### config.mk
export PLATFORM = asap7
export DESIGN_NAME = prio_q_sched_flat
export DESIGN_NICKNAME = d
export VERILOG_FILES = /design/src/rtl/prio_q_sched_if.sv /design/src/rtl/prio_q_sched.sv /design/src/flat_wrapper.sv
export SDC_FILE = /design/constraint.sdc
export NUM_CORES = 1
export LEC_CHECK = 0
export BUFFER_PORTS_ARGS = -buffer_cell BUFx3_ASAP7_75t_R
export CORE_MARGIN = 0.75
export CORE_UTILIZATION = 40
export CORNER = BC
export DETAILED_ROUTE_END_ITERATION = 8
export PLACE_DENSITY_LB_ADDON = 0.12
export SLEW_MARGIN = 0
export SYNTH_ARGS = -nofsm -noshare
export SYNTH_HDL_FRONTEND = slang
export SYNTH_SLANG_ARGS = --single-unit
export TNS_END_PERCENT = 10
### constraint.sdc
# times in ps, capacitances in fF
create_clock -name clk -period 560 [get_ports clk]
set_clock_uncertainty 5 [all_clocks]
set_input_delay 56 -clock clk [delete_from_list [all_inputs] [get_ports clk]]
set_output_delay 56 -clock clk [all_outputs]
set_load 2 [all_outputs]
### src/rtl/prio_q_sched_if.sv
// Requester, consumer and heap-side signals of the priority-queue scheduler, bundled.
// The slave modport is the scheduler's view; the master modport is its environment's view.
interface prio_q_sched_if #(
    parameter int WIDTH = 32,
    parameter int DEPTH = 5,
    parameter int N_REQ = 4
);
    logic [N_REQ-1:0]       enq_req;
    logic [N_REQ*WIDTH-1:0] enq_data;
    logic [N_REQ-1:0]       enq_ack;
    logic                   deq_req;
    logic                   deq_valid;
    logic [WIDTH-1:0]       deq_data;
    logic                   q_enq;
    logic                   q_deq;
    logic [WIDTH-1:0]       q_inp_data;
    logic [WIDTH-1:0]       q_out_data;
    logic                   full;
    logic                   empty;
    logic [DEPTH-1:0]       occupancy;
    logic [31:0]            stat_enq;
    logic [31:0]            stat_deq;
    logic [31:0]            stat_stall;

    modport slave (
        input  enq_req, enq_data, deq_req, q_out_data,
        output enq_ack, deq_valid, deq_data, q_enq, q_deq, q_inp_data,
        output full, empty, occupancy, stat_enq, stat_deq, stat_stall
    );

    modport master (
        output enq_req, enq_data, deq_req, q_out_data,
        input  enq_ack, deq_valid, deq_data, q_enq, q_deq, q_inp_data,
        input  full, empty, occupancy, stat_enq, stat_deq, stat_stall
    );
endinterface

### src/rtl/prio_q_sched.sv
// Scheduler in front of a min-heap: round-robin enqueue arbitration, dequeue priority, paced strobes.
// Optional macro PRIO_Q_SCHED_STATS_EN enables the enqueue/dequeue/stall counters.
module prio_q_sched #(
    parameter int WIDTH = 32,
    parameter int DEPTH = 5,
    parameter int N_REQ = 4,
    parameter int GAP   = 1
) (
    input  logic          clk,
    input  logic          rst_n,
    prio_q_sched_if.slave bus
);
    localparam int               PTR_W    = (N_REQ > 1) ? $clog2(N_REQ) : 1;
    localparam logic [DEPTH-1:0] CAP      = {DEPTH{1'b1}};
    localparam logic [PTR_W-1:0] LAST_REQ = PTR_W'(N_REQ - 1);
    localparam logic [1:0]       GAP_LOAD = 2'((GAP > 0) ? GAP - 1 : 0);

    typedef enum logic [1:0] {ST_IDLE, ST_ENQ, ST_DEQ, ST_GAP} state_t;

    state_t             state_q, state_d;
    logic [1:0]         gap_cnt_q, gap_cnt_d;
    logic [PTR_W-1:0]   ptr_q, ptr_d;
    logic [DEPTH-1:0]   occupancy_q, occupancy_d;
    logic               full_q, full_d;
    logic               empty_q, empty_d;
    logic               q_enq_q, q_enq_d;
    logic               q_deq_q, q_deq_d;
    logic [N_REQ-1:0]   enq_ack_q, enq_ack_d;
    logic [WIDTH-1:0]   q_inp_data_q, q_inp_data_d;
    logic               deq_valid_q, deq_valid_d;
    logic [WIDTH-1:0]   deq_data_q, deq_data_d;

    logic               win_found;
    logic [PTR_W-1:0]   win_idx;
    logic [PTR_W-1:0]   cand;

    // Search starts at the pointer and wraps, so the last winner has lowest priority next time.
    always_comb begin
        win_found = 1'b0;
        win_idx   = ptr_q;
        cand      = ptr_q;
        for (int k = 0; k < N_REQ; k++) begin
            cand = PTR_W'((int'(ptr_q) + k) % N_REQ);
            if (!win_found && bus.enq_req[cand]) begin
                win_found = 1'b1;
                win_idx   = cand;
            end
        end
    end

    always_comb begin
        state_d      = state_q;
        gap_cnt_d    = gap_cnt_q;
        ptr_d        = ptr_q;
        occupancy_d  = occupancy_q;
        q_enq_d      = 1'b0;
        q_deq_d      = 1'b0;
        enq_ack_d    = '0;
        q_inp_data_d = q_inp_data_q;
        deq_valid_d  = 1'b0;
        deq_data_d   = deq_data_q;

        case (state_q)
            ST_IDLE: begin
                if (bus.deq_req && !empty_q) begin
                    state_d     = ST_DEQ;
                    q_deq_d     = 1'b1;
                    occupancy_d = occupancy_q - 1'b1;
                end else if (win_found && !full_q) begin
                    state_d            = ST_ENQ;
                    q_enq_d            = 1'b1;
                    enq_ack_d[win_idx] = 1'b1;
                    q_inp_data_d       = bus.enq_data[int'(win_idx) * WIDTH +: WIDTH];
                    occupancy_d        = occupancy_q + 1'b1;
                    ptr_d              = (win_idx == LAST_REQ) ? '0 : win_idx + 1'b1;
                end
            end
            ST_ENQ, ST_DEQ: begin
                // Heap root is still the pre-dequeue minimum during the strobe cycle.
                if (state_q == ST_DEQ) begin
                    deq_valid_d = 1'b1;
                    deq_data_d  = bus.q_out_data;
                end
                if (GAP > 0) begin
                    state_d   = ST_GAP;
                    gap_cnt_d = GAP_LOAD;
                end else begin
                    state_d = ST_IDLE;
                end
            end
            ST_GAP: begin
                if (gap_cnt_q == 2'd0) begin
                    state_d = ST_IDLE;
                end else begin
                    gap_cnt_d = gap_cnt_q - 2'd1;
                end
            end
            default: state_d = ST_IDLE;
        endcase

        full_d  = (occupancy_d == CAP);
        empty_d = (occupancy_d == '0);
    end

    always_ff @(posedge clk or negedge rst_n) begin
        if (!rst_n) begin
            state_q      <= ST_IDLE;
            gap_cnt_q    <= 2'd0;
            ptr_q        <= '0;
            occupancy_q  <= '0;
            full_q       <= 1'b0;
            empty_q      <= 1'b1;
            q_enq_q      <= 1'b0;
            q_deq_q      <= 1'b0;
            enq_ack_q    <= '0;
            q_inp_data_q <= '0;
            deq_valid_q  <= 1'b0;
            deq_data_q   <= '0;
        end else begin
            state_q      <= state_d;
            gap_cnt_q    <= gap_cnt_d;
            ptr_q        <= ptr_d;
            occupancy_q  <= occupancy_d;
            full_q       <= full_d;
            empty_q      <= empty_d;
            q_enq_q      <= q_enq_d;
            q_deq_q      <= q_deq_d;
            enq_ack_q    <= enq_ack_d;
            q_inp_data_q <= q_inp_data_d;
            deq_valid_q  <= deq_valid_d;
            deq_data_q   <= deq_data_d;
        end
    end

    assign bus.q_enq      = q_enq_q;
    assign bus.q_deq      = q_deq_q;
    assign bus.enq_ack    = enq_ack_q;
    assign bus.q_inp_data = q_inp_data_q;
    assign bus.deq_valid  = deq_valid_q;
    assign bus.deq_data   = deq_data_q;
    assign bus.occupancy  = occupancy_q;
    assign bus.full       = full_q;
    assign bus.empty      = empty_q;

`ifdef PRIO_Q_SCHED_STATS_EN
    logic [31:0] stat_enq_q, stat_enq_d;
    logic [31:0] stat_deq_q, stat_deq_d;
    logic [31:0] stat_stall_q, stat_stall_d;
    logic        grant;

    // A grant is exactly an IDLE cycle that leaves IDLE.
    assign grant = (state_q == ST_IDLE) && (state_d != ST_IDLE);

    always_comb begin
        stat_enq_d   = stat_enq_q + {31'd0, q_enq_d};
        stat_deq_d   = stat_deq_q + {31'd0, q_deq_d};
        stat_stall_d = stat_stall_q + {31'd0, ((|bus.enq_req) || bus.deq_req) && !grant};
    end

    always_ff @(posedge clk or negedge rst_n) begin
        if (!rst_n) begin
            stat_enq_q   <= '0;
            stat_deq_q   <= '0;
            stat_stall_q <= '0;
        end else begin
            stat_enq_q   <= stat_enq_d;
            stat_deq_q   <= stat_deq_d;
            stat_stall_q <= stat_stall_d;
        end
    end

    assign bus.stat_enq   = stat_enq_q;
    assign bus.stat_deq   = stat_deq_q;
    assign bus.stat_stall = stat_stall_q;
`else
    assign bus.stat_enq   = '0;
    assign bus.stat_deq   = '0;
    assign bus.stat_stall = '0;
`endif
endmodule

### src/flat_wrapper.sv
// flat-port wrapper written by rule: the top's interface ports become plain ports
module prio_q_sched_flat 
#(
    parameter int WIDTH = 32,
    parameter int DEPTH = 5,
    parameter int N_REQ = 4,
    parameter int GAP   = 1
)
  (clk, rst_n, bus_enq_req, bus_enq_data, bus_deq_req, bus_q_out_data, bus_enq_ack, bus_deq_valid, bus_deq_data, bus_q_enq, bus_q_deq, bus_q_inp_data, bus_full, bus_empty, bus_occupancy, bus_stat_enq, bus_stat_deq, bus_stat_stall);
  prio_q_sched_if #(.WIDTH(WIDTH), .DEPTH(DEPTH), .N_REQ(N_REQ)) bus_i ();
  input  logic clk;
  input  logic rst_n;
  input wire logic [$bits(bus_i.enq_req)-1:0] bus_enq_req;
  input wire logic [$bits(bus_i.enq_data)-1:0] bus_enq_data;
  input wire logic [$bits(bus_i.deq_req)-1:0] bus_deq_req;
  input wire logic [$bits(bus_i.q_out_data)-1:0] bus_q_out_data;
  output wire logic [$bits(bus_i.enq_ack)-1:0] bus_enq_ack;
  output wire logic [$bits(bus_i.deq_valid)-1:0] bus_deq_valid;
  output wire logic [$bits(bus_i.deq_data)-1:0] bus_deq_data;
  output wire logic [$bits(bus_i.q_enq)-1:0] bus_q_enq;
  output wire logic [$bits(bus_i.q_deq)-1:0] bus_q_deq;
  output wire logic [$bits(bus_i.q_inp_data)-1:0] bus_q_inp_data;
  output wire logic [$bits(bus_i.full)-1:0] bus_full;
  output wire logic [$bits(bus_i.empty)-1:0] bus_empty;
  output wire logic [$bits(bus_i.occupancy)-1:0] bus_occupancy;
  output wire logic [$bits(bus_i.stat_enq)-1:0] bus_stat_enq;
  output wire logic [$bits(bus_i.stat_deq)-1:0] bus_stat_deq;
  output wire logic [$bits(bus_i.stat_stall)-1:0] bus_stat_stall;
  assign bus_i.enq_req = bus_enq_req;
  assign bus_i.enq_data = bus_enq_data;
  assign bus_i.deq_req = bus_deq_req;
  assign bus_i.q_out_data = bus_q_out_data;
  assign bus_enq_ack = bus_i.enq_ack;
  assign bus_deq_valid = bus_i.deq_valid;
  assign bus_deq_data = bus_i.deq_data;
  assign bus_q_enq = bus_i.q_enq;
  assign bus_q_deq = bus_i.q_deq;
  assign bus_q_inp_data = bus_i.q_inp_data;
  assign bus_full = bus_i.full;
  assign bus_empty = bus_i.empty;
  assign bus_occupancy = bus_i.occupancy;
  assign bus_stat_enq = bus_i.stat_enq;
  assign bus_stat_deq = bus_i.stat_deq;
  assign bus_stat_stall = bus_i.stat_stall;
  prio_q_sched #(.WIDTH(WIDTH), .DEPTH(DEPTH), .N_REQ(N_REQ), .GAP(GAP)) u_core (.clk(clk), .rst_n(rst_n), .bus(bus_i));
endmodule
==> qor.json, run 1 <==
{
  "fp.dieH_microns": 15.9,
  "totalNegativeSetupSlack_ps": 0,
  "detail_route.wirelength_microns": 2090,
  "maxCapViolations": 0,
  "p_leak_uw": 0.0505,
  "fraction_of_post_synthesis_cell_area_in_the_top_cell_type_by_area_pct": 38.6,
  "vias": 6582,
  "library_cell_with_the_highest_instance_count_after_synthesis": "BUFx2_ASAP7_75t_R",
  "timing.hold.worst.class": "in -> reg",
  "max_slew.worst_pin.slew_ps": 244,
  "grt_setup_unrepaired": "false",
  "synthToLayoutAreaGrowth_pct": 27.3,
  "syn_inst_count": 641,
  "num_antenna_cells": 0,
  "post-synth-top-area-cell": "DFFASRHQNx1_ASAP7_75t_R",
  "drt_first_pass_iters": 4,
  "grt_first_pass_wirelength_microns": 3100,
  "root_buffer": "BUFx4_ASAP7_75t_R",
  "cts_tree": "built",
  "ys_seq_elements": 84,
  "critical_path_class": "reg -> reg",
  "wl_cell_microns": 2.01,
  "finish.utilization_pct": 52.3,
  "min_period_over_period_pct": 53.5,
  "synth-compound-area-share_pct": 29.5,
  "grt_use_total_pct": 9.84,
  "post_synth_instance_area_sq_um": 82.5,
  "io-pin-count": 341,
  "setup.worst_path.start_class": "register",
  "largest_family_of_logic_cells_by_synthesized_area": "compound AO/OA/AOI/OAI gates",
  "post-route-min-period_ps": 300,
  "viasPerCell": 6.32,
  "count_of_antenna_violating_nets_left_after_detailed_routing": 0,
  "grt_start_max_net_pins": 85,
  "worstSkewPairLatency_ps": 48,
  "cp.arrival_ps": 330,
  "post_cts.resized_instances": 0,
  "drc": 0,
  "number_of_buffers_created_by_cts": 9,
  "postCtsSetupBuffers": 0,
  "synth_common_cells": "BUFx2_ASAP7_75t_R (131), INVx1_ASAP7_75t_R (86), DFFASRHQNx1_ASAP7_75t_R (84)",
  "synth-async-reset-ratio_pct": 100,
  "setup_viol": 0,
  "layout-drive-gt1-share_pct": 44.6,
  "cp_data_required_time_ps": 590,
  "avgSynthCellArea_sq_um": 0.129,
  "cp-end-kind": "register",
  "synth_simple_gate_area_share_pct": 11.7,
  "timing.fmax_mhz": 3340,
  "synth_top_flop_cell": "DFFASRHQNx1_ASAP7_75t_R",
  "synthXorXnorAreaFrac_pct": 1.20,
  "floorplan.core_area_sq_um": 201,
  "yosysSeqAreaShare_pct": 38.6,
  "grt_pass1_vias": 6248,
  "cts.path.max_buffers": 2,
  "status": "finished clean",
  "start_util_pct": 41.1,
  "dieWidth_microns": 15.9,
  "grt-ovfl-total": 0,
  "r2r.worst_path.cells": 5,
  "clock_tree.htree_level_count": 3,
  "place.port_buffers": 244,
  "placement_rows": 52,
  "synth_cell_type_count": 37,
  "worstPathMaxFanout": 40,
  "hpwl_microns": 1540,
  "cts.sink_count": 84,
  "final_net_count": 1101,
  "vdd.ir_drop.worst_uv": 2970,
  "cts-hold-fix-buffers": 0,
  "clk_pin_slew_ps": 20,
  "pwr_density_cell_nw_per_um2": 13400,
  "synth-adder-area-share_pct": 0,
  "die_area_sq_um": 252,
  "number_of_hold_violations_in_the_final_report": 0,
  "placer_congestion_estimate": 0.576,
  "drt_first_iter_violations": 235,
  "final-max-slew-violation-count": 0,
  "yosys_warnings": 1,
  "slew-limit-headroom_pct": 23.7,
  "whs_path_depth": 2,
  "post_synth_main_area_contributors": "DFFASRHQNx1_ASAP7_75t_R (39%), BUFx2_ASAP7_75t_R (12%), OA21x2_ASAP7_75t_R (8.8%)"
}
[cell usage in the layout, fill, tap and decap left out, types with 2 or more instances in the layout]
master                   netlist  routed
OA211x2_ASAP7_75t_R           32      32
TIELOx1_ASAP7_75t_R            1      96
BUFx2_ASAP7_75t_R            131       2
INVx1_ASAP7_75t_R             86      86
BUFx3_ASAP7_75t_R              1     247
NOR2x1_ASAP7_75t_R            39      38
OA21x2_ASAP7_75t_R            71      71
AND5x1_ASAP7_75t_R             3       3
AND2x2_ASAP7_75t_R             4       4
TIEHIx1_ASAP7_75t_R            1      84
AO22x1_ASAP7_75t_R            33      33
OR2x2_ASAP7_75t_R             33      33
XNOR2x1_ASAP7_75t_R            2       2
AO221x1_ASAP7_75t_R           32      32
AND3x1_ASAP7_75t_R             6       6
NAND2x2_ASAP7_75t_R            2       2
INVx4_ASAP7_75t_R              1       2
BUFx4_ASAP7_75t_R              1       9
NAND2x1_ASAP7_75t_R            7       7
XNOR2x2_ASAP7_75t_R            4       4
AOI21x1_ASAP7_75t_R            3       3
AO21x1_ASAP7_75t_R            36      36
AND4x1_ASAP7_75t_R             3       3
AO221x2_ASAP7_75t_R            2       2
OR3x1_ASAP7_75t_R              3       3
DFFASRHQNx1_ASAP7_75t_R       84      84
[critical path, stage by stage, from the launching register on]
cell and delay [ps]:
DFFASRHQNx1_ASAP7_75t_R 61, AOI22x1_ASAP7_75t_R 96, BUFx3_ASAP7_75t_R 47, OA21x2_ASAP7_75t_R 24, AO221x1_ASAP7_75t_R 18, OA211x2_ASAP7_75t_R 20
[per-stage QoR]
step                      power [uW]  cells  cell area, sq um  worst slack (ps)  hold WS, ps
after floorplan                 1090    819              90.3               328         25.2
after global placement          1280   1026               103               258         37.7
after detailed placement        1290   1027               104               258         38.3
after CTS                       1420   1042               105               265         9.83
after global routing            1470   1042               105               251         7.84
final                           1410   1042               105               260         11.5
[flip-flops by register name, indices dropped and copies added (netlist names)]
register and cells:
u_core.ptr_q 2, u_core.bus.deq_data 32, u_core.bus.q_deq 1, u_core.bus.occupancy 5, u_core.gap_cnt_q 2, u_core.bus.enq_ack 4
u_core.state_q 2, u_core.bus.q_enq 1, u_core.bus.q_inp_data 32, u_core.bus.empty 1, u_core.bus.full 1, u_core.bus.deq_valid 1
[path summary, 6_finish.rpt]
check | from | end | slack (ps)
worst max register to register | u_core.ptr_q[0] | u_core.bus.q_inp_data[17] | 260
worst min-delay path | bus_q_out_data[2] | u_core.bus.deq_data[2] | 12
min in group asynchronous | rst_n | u_core.bus.occupancy[1] | 20
max in group asynchronous | rst_n | u_core.bus.q_inp_data[31] | 462
worst min register to register | u_core.gap_cnt_q[1] | u_core.gap_cnt_q[1] | 38
worst max-delay path | u_core.ptr_q[0] | u_core.bus.q_inp_data[17] | 260
[power breakdown]
| group | switching, uW | internal (uW) | total [uW] | leakage, uW |
|---|---|---|---|---|
| logic | 395 | 445 | 840 | 0.0397 |
| clock network | 78.9 | 54.5 | 133 | 0.00112 |
| registers | 64.9 | 374 | 439 | 0.00974 |
| total | 539 | 874 | 1410 | 0.0505 |
[per-layer routing]
layer,part of all wire (%),global-route usage [%],up-vias,wire length [microns]
M1,-,-,2473,-
M2,34,21.3,3341,716
M4,13,3.93,215,267
M3,43,17.6,553,894
M7,0,0,-,0
M5,10,6.18,0,211
M6,0,0,0,0
[kinds of logic after synthesis]
kind of cell    after synthesis
other cells                   2
simple gates                104
flops                        84
xor+xnor                      6
compound gates              213
buf+inv                     232
[final cells by class]
class | count | area (sq um)
Clock buffer | 12 | 1.24
Tie cell | 180 | 7.87
Clock inverter | 3 | 0.262
Fill cell | 1134 | 95.8
Tap cell | 104 | 3.03
Multi-Input combinational cell | 323 | 35.1
Inverter | 88 | 3.91
Timing Repair Buffer | 248 | 21.9
Sequential cell | 84 | 31.8
No activity file was read; power rests on OpenSTA's default activity.
==> inputs of run 2 (changes only) <==
Clock period 560 ps to 260 ps, I/O delays scaled along.
==> qor.json, run 2 (synthesis gave the netlist of run 1 again) <==
{
  "post-route-min-period_ps": 236,
  "hold-worst-slack_ps": 2.55,
  "max_slew.worst_pin.slew_ps": 124,
  "timing.fmax_mhz": 4240,
  "maxCapViolations": 0,
  "worstPathMaxFanout": 50,
  "fp.dieH_microns": 15.9,
  "cts.sink_count": 84,
  "placer_congestion_estimate": 0.553,
  "timing.critical_path.from": "u_core.ptr_q[1]",
  "setup.worst_path.start_class": "register",
  "viasPerCell": 6.22,
  "layout_common_cells": "BUFx3_ASAP7_75t_R (257), TIELOx1_ASAP7_75t_R (96), INVx1_ASAP7_75t_R (86)",
  "root_buffer": "BUFx4_ASAP7_75t_R",
  "number_of_hold_violations_in_the_final_report": 0,
  "slew-limit-headroom_pct": 61.1,
  "clock_tree.htree_level_count": 3,
  "grt_start_max_net_pins": 51,
  "min_period_over_period_pct": 90.6,
  "grt_use_total_pct": 10.2,
  "grt_first_pass_wirelength_microns": 3270,
  "busiest_layer": "M2",
  "worstSkewPairLatency_ps": 50,
  "final_common_cell": "BUFx3_ASAP7_75t_R",
  "placement.cell_area_sq_um": 105,
  "layout-drive-gt1-share_pct": 49.6,
  "cp.arrival_ps": 267,
  "cts.path.max_buffers": 2,
  "drt_first_pass_iters": 4,
  "cts_tree": "built",
  "final-max-slew-violation-count": 0,
  "hpwl_microns": 1620,
  "grt_use_m2_pct": 21.1,
  "p_leak_uw": 0.0554,
  "grt_util_m4_pct": 4.20,
  "placement_rows": 52,
  "drt_first_iter_violations": 162,
  "count_of_antenna_violating_nets_left_after_detailed_routing": 0,
  "n_fill_cell": 1145,
  "drc": 0,
  "wl_cell_microns": 1.92,
  "grt_setup_unrepaired": "false",
  "num_antenna_cells": 0,
  "stdcell_area_sq_um": 113,
  "pwr_density_cell_nw_per_um2": 27700,
  "vias": 7063,
  "setup_viol": 0,
  "clk_pin_slew_ps": 22,
  "regArea_sq_um": 31.8,
  "io-pin-count": 341,
  "grtUsagem3_pct": 19.7,
  "cp-end-kind": "register",
  "hold_path.startpoint": "bus_enq_data[82]",
  "critical_path_class": "reg -> reg",
  "cp_data_required_time_ps": 291,
  "status": "finished clean",
  "timing.rr.start": "u_core.ptr_q[1]",
  "final_net_count": 1194,
  "floorplan.core_area_sq_um": 201,
  "synthToLayoutAreaGrowth_pct": 36.6,
  "detail_route.wirelength_microns": 2190,
  "number_of_buffers_created_by_cts": 9,
  "place.port_buffers": 244,
  "vdd.ir_drop.worst_uv": 7000,
  "grt-ovfl-total": 0,
  "dpl.cell_count": 1040,
  "start_util_pct": 41.1,
  "layoutNonFillerInstCount": 1136,
  "timing.hold.worst.class": "in -> reg",
  "grt_pass1_vias": 6894,
  "multi_input_comb_area_sq_um": 35.1,
  "die_area_sq_um": 252,
  "dieWidth_microns": 15.9,
  "totalNegativeSetupSlack_ps": 0
}
[run 2: per-layer routing]
metal | wire length [microns] | share of wire [%]
M2 | 742 | 34
M3 | 971 | 44
M4 | 257 | 12
M5 | 214 | 9.8
M6 | 0 | 0
M7 | 0 | 0
[run 2: worst paths after layout]
path                       slack [ps]  cells after the start                        end
max                                24                      5  u_core.bus.q_inp_data[31]
min                                 3                      3  u_core.bus.q_inp_data[18]
max reg2reg                        24                      5  u_core.bus.q_inp_data[31]
min reg2reg                        37                      1        u_core.gap_cnt_q[0]
max in group asynchronous         176                      5    u_core.bus.deq_data[11]
min in group asynchronous           3                      4           u_core.bus.empty
[run 2: timing repair]
action | CTS | global route
hold endpoints to repair | 75 | 11
hold buffers | 69 | 11
setup buffers | 0 | 0
resized for setup | 0 | 0
[run 2: area by class of cell]
cell class	instances	area share, %
clock buffer	10	0.970
tie	180	6.98
sequential	84	28.2
tap	104	2.69
multi-input combinational	323	31.1
inverter	88	3.46
timing repair buffer	341	25.6
clock inverter	6	0.944
[run 2: metrics by stage]
step	utilization [%]	setup slack, ps	total power [uW]
finish	56.1	24.3	3130
global route	56.1	21.2	3250
CTS	55.7	31.5	3140
detailed placement	52.2	22.9	2800
global placement	52.2	24.2	2800
floorplan	-	49.0	2350
[run 2: critical path, cell delays in order (launching register included)]
cell	delay, ps
DFFASRHQNx1_ASAP7_75t_R	58
INVx1_ASAP7_75t_R	22
BUFx3_ASAP7_75t_R	39
OA21x2_ASAP7_75t_R	32
AO221x1_ASAP7_75t_R	18
OA211x2_ASAP7_75t_R	20
[run 2: power by group]
group          total (uW)  switching, uW  internal (uW)
Combinational        1870            889            983
Clock                 321            200            121
Sequential            934            130            803
Total                3130           1220           1910
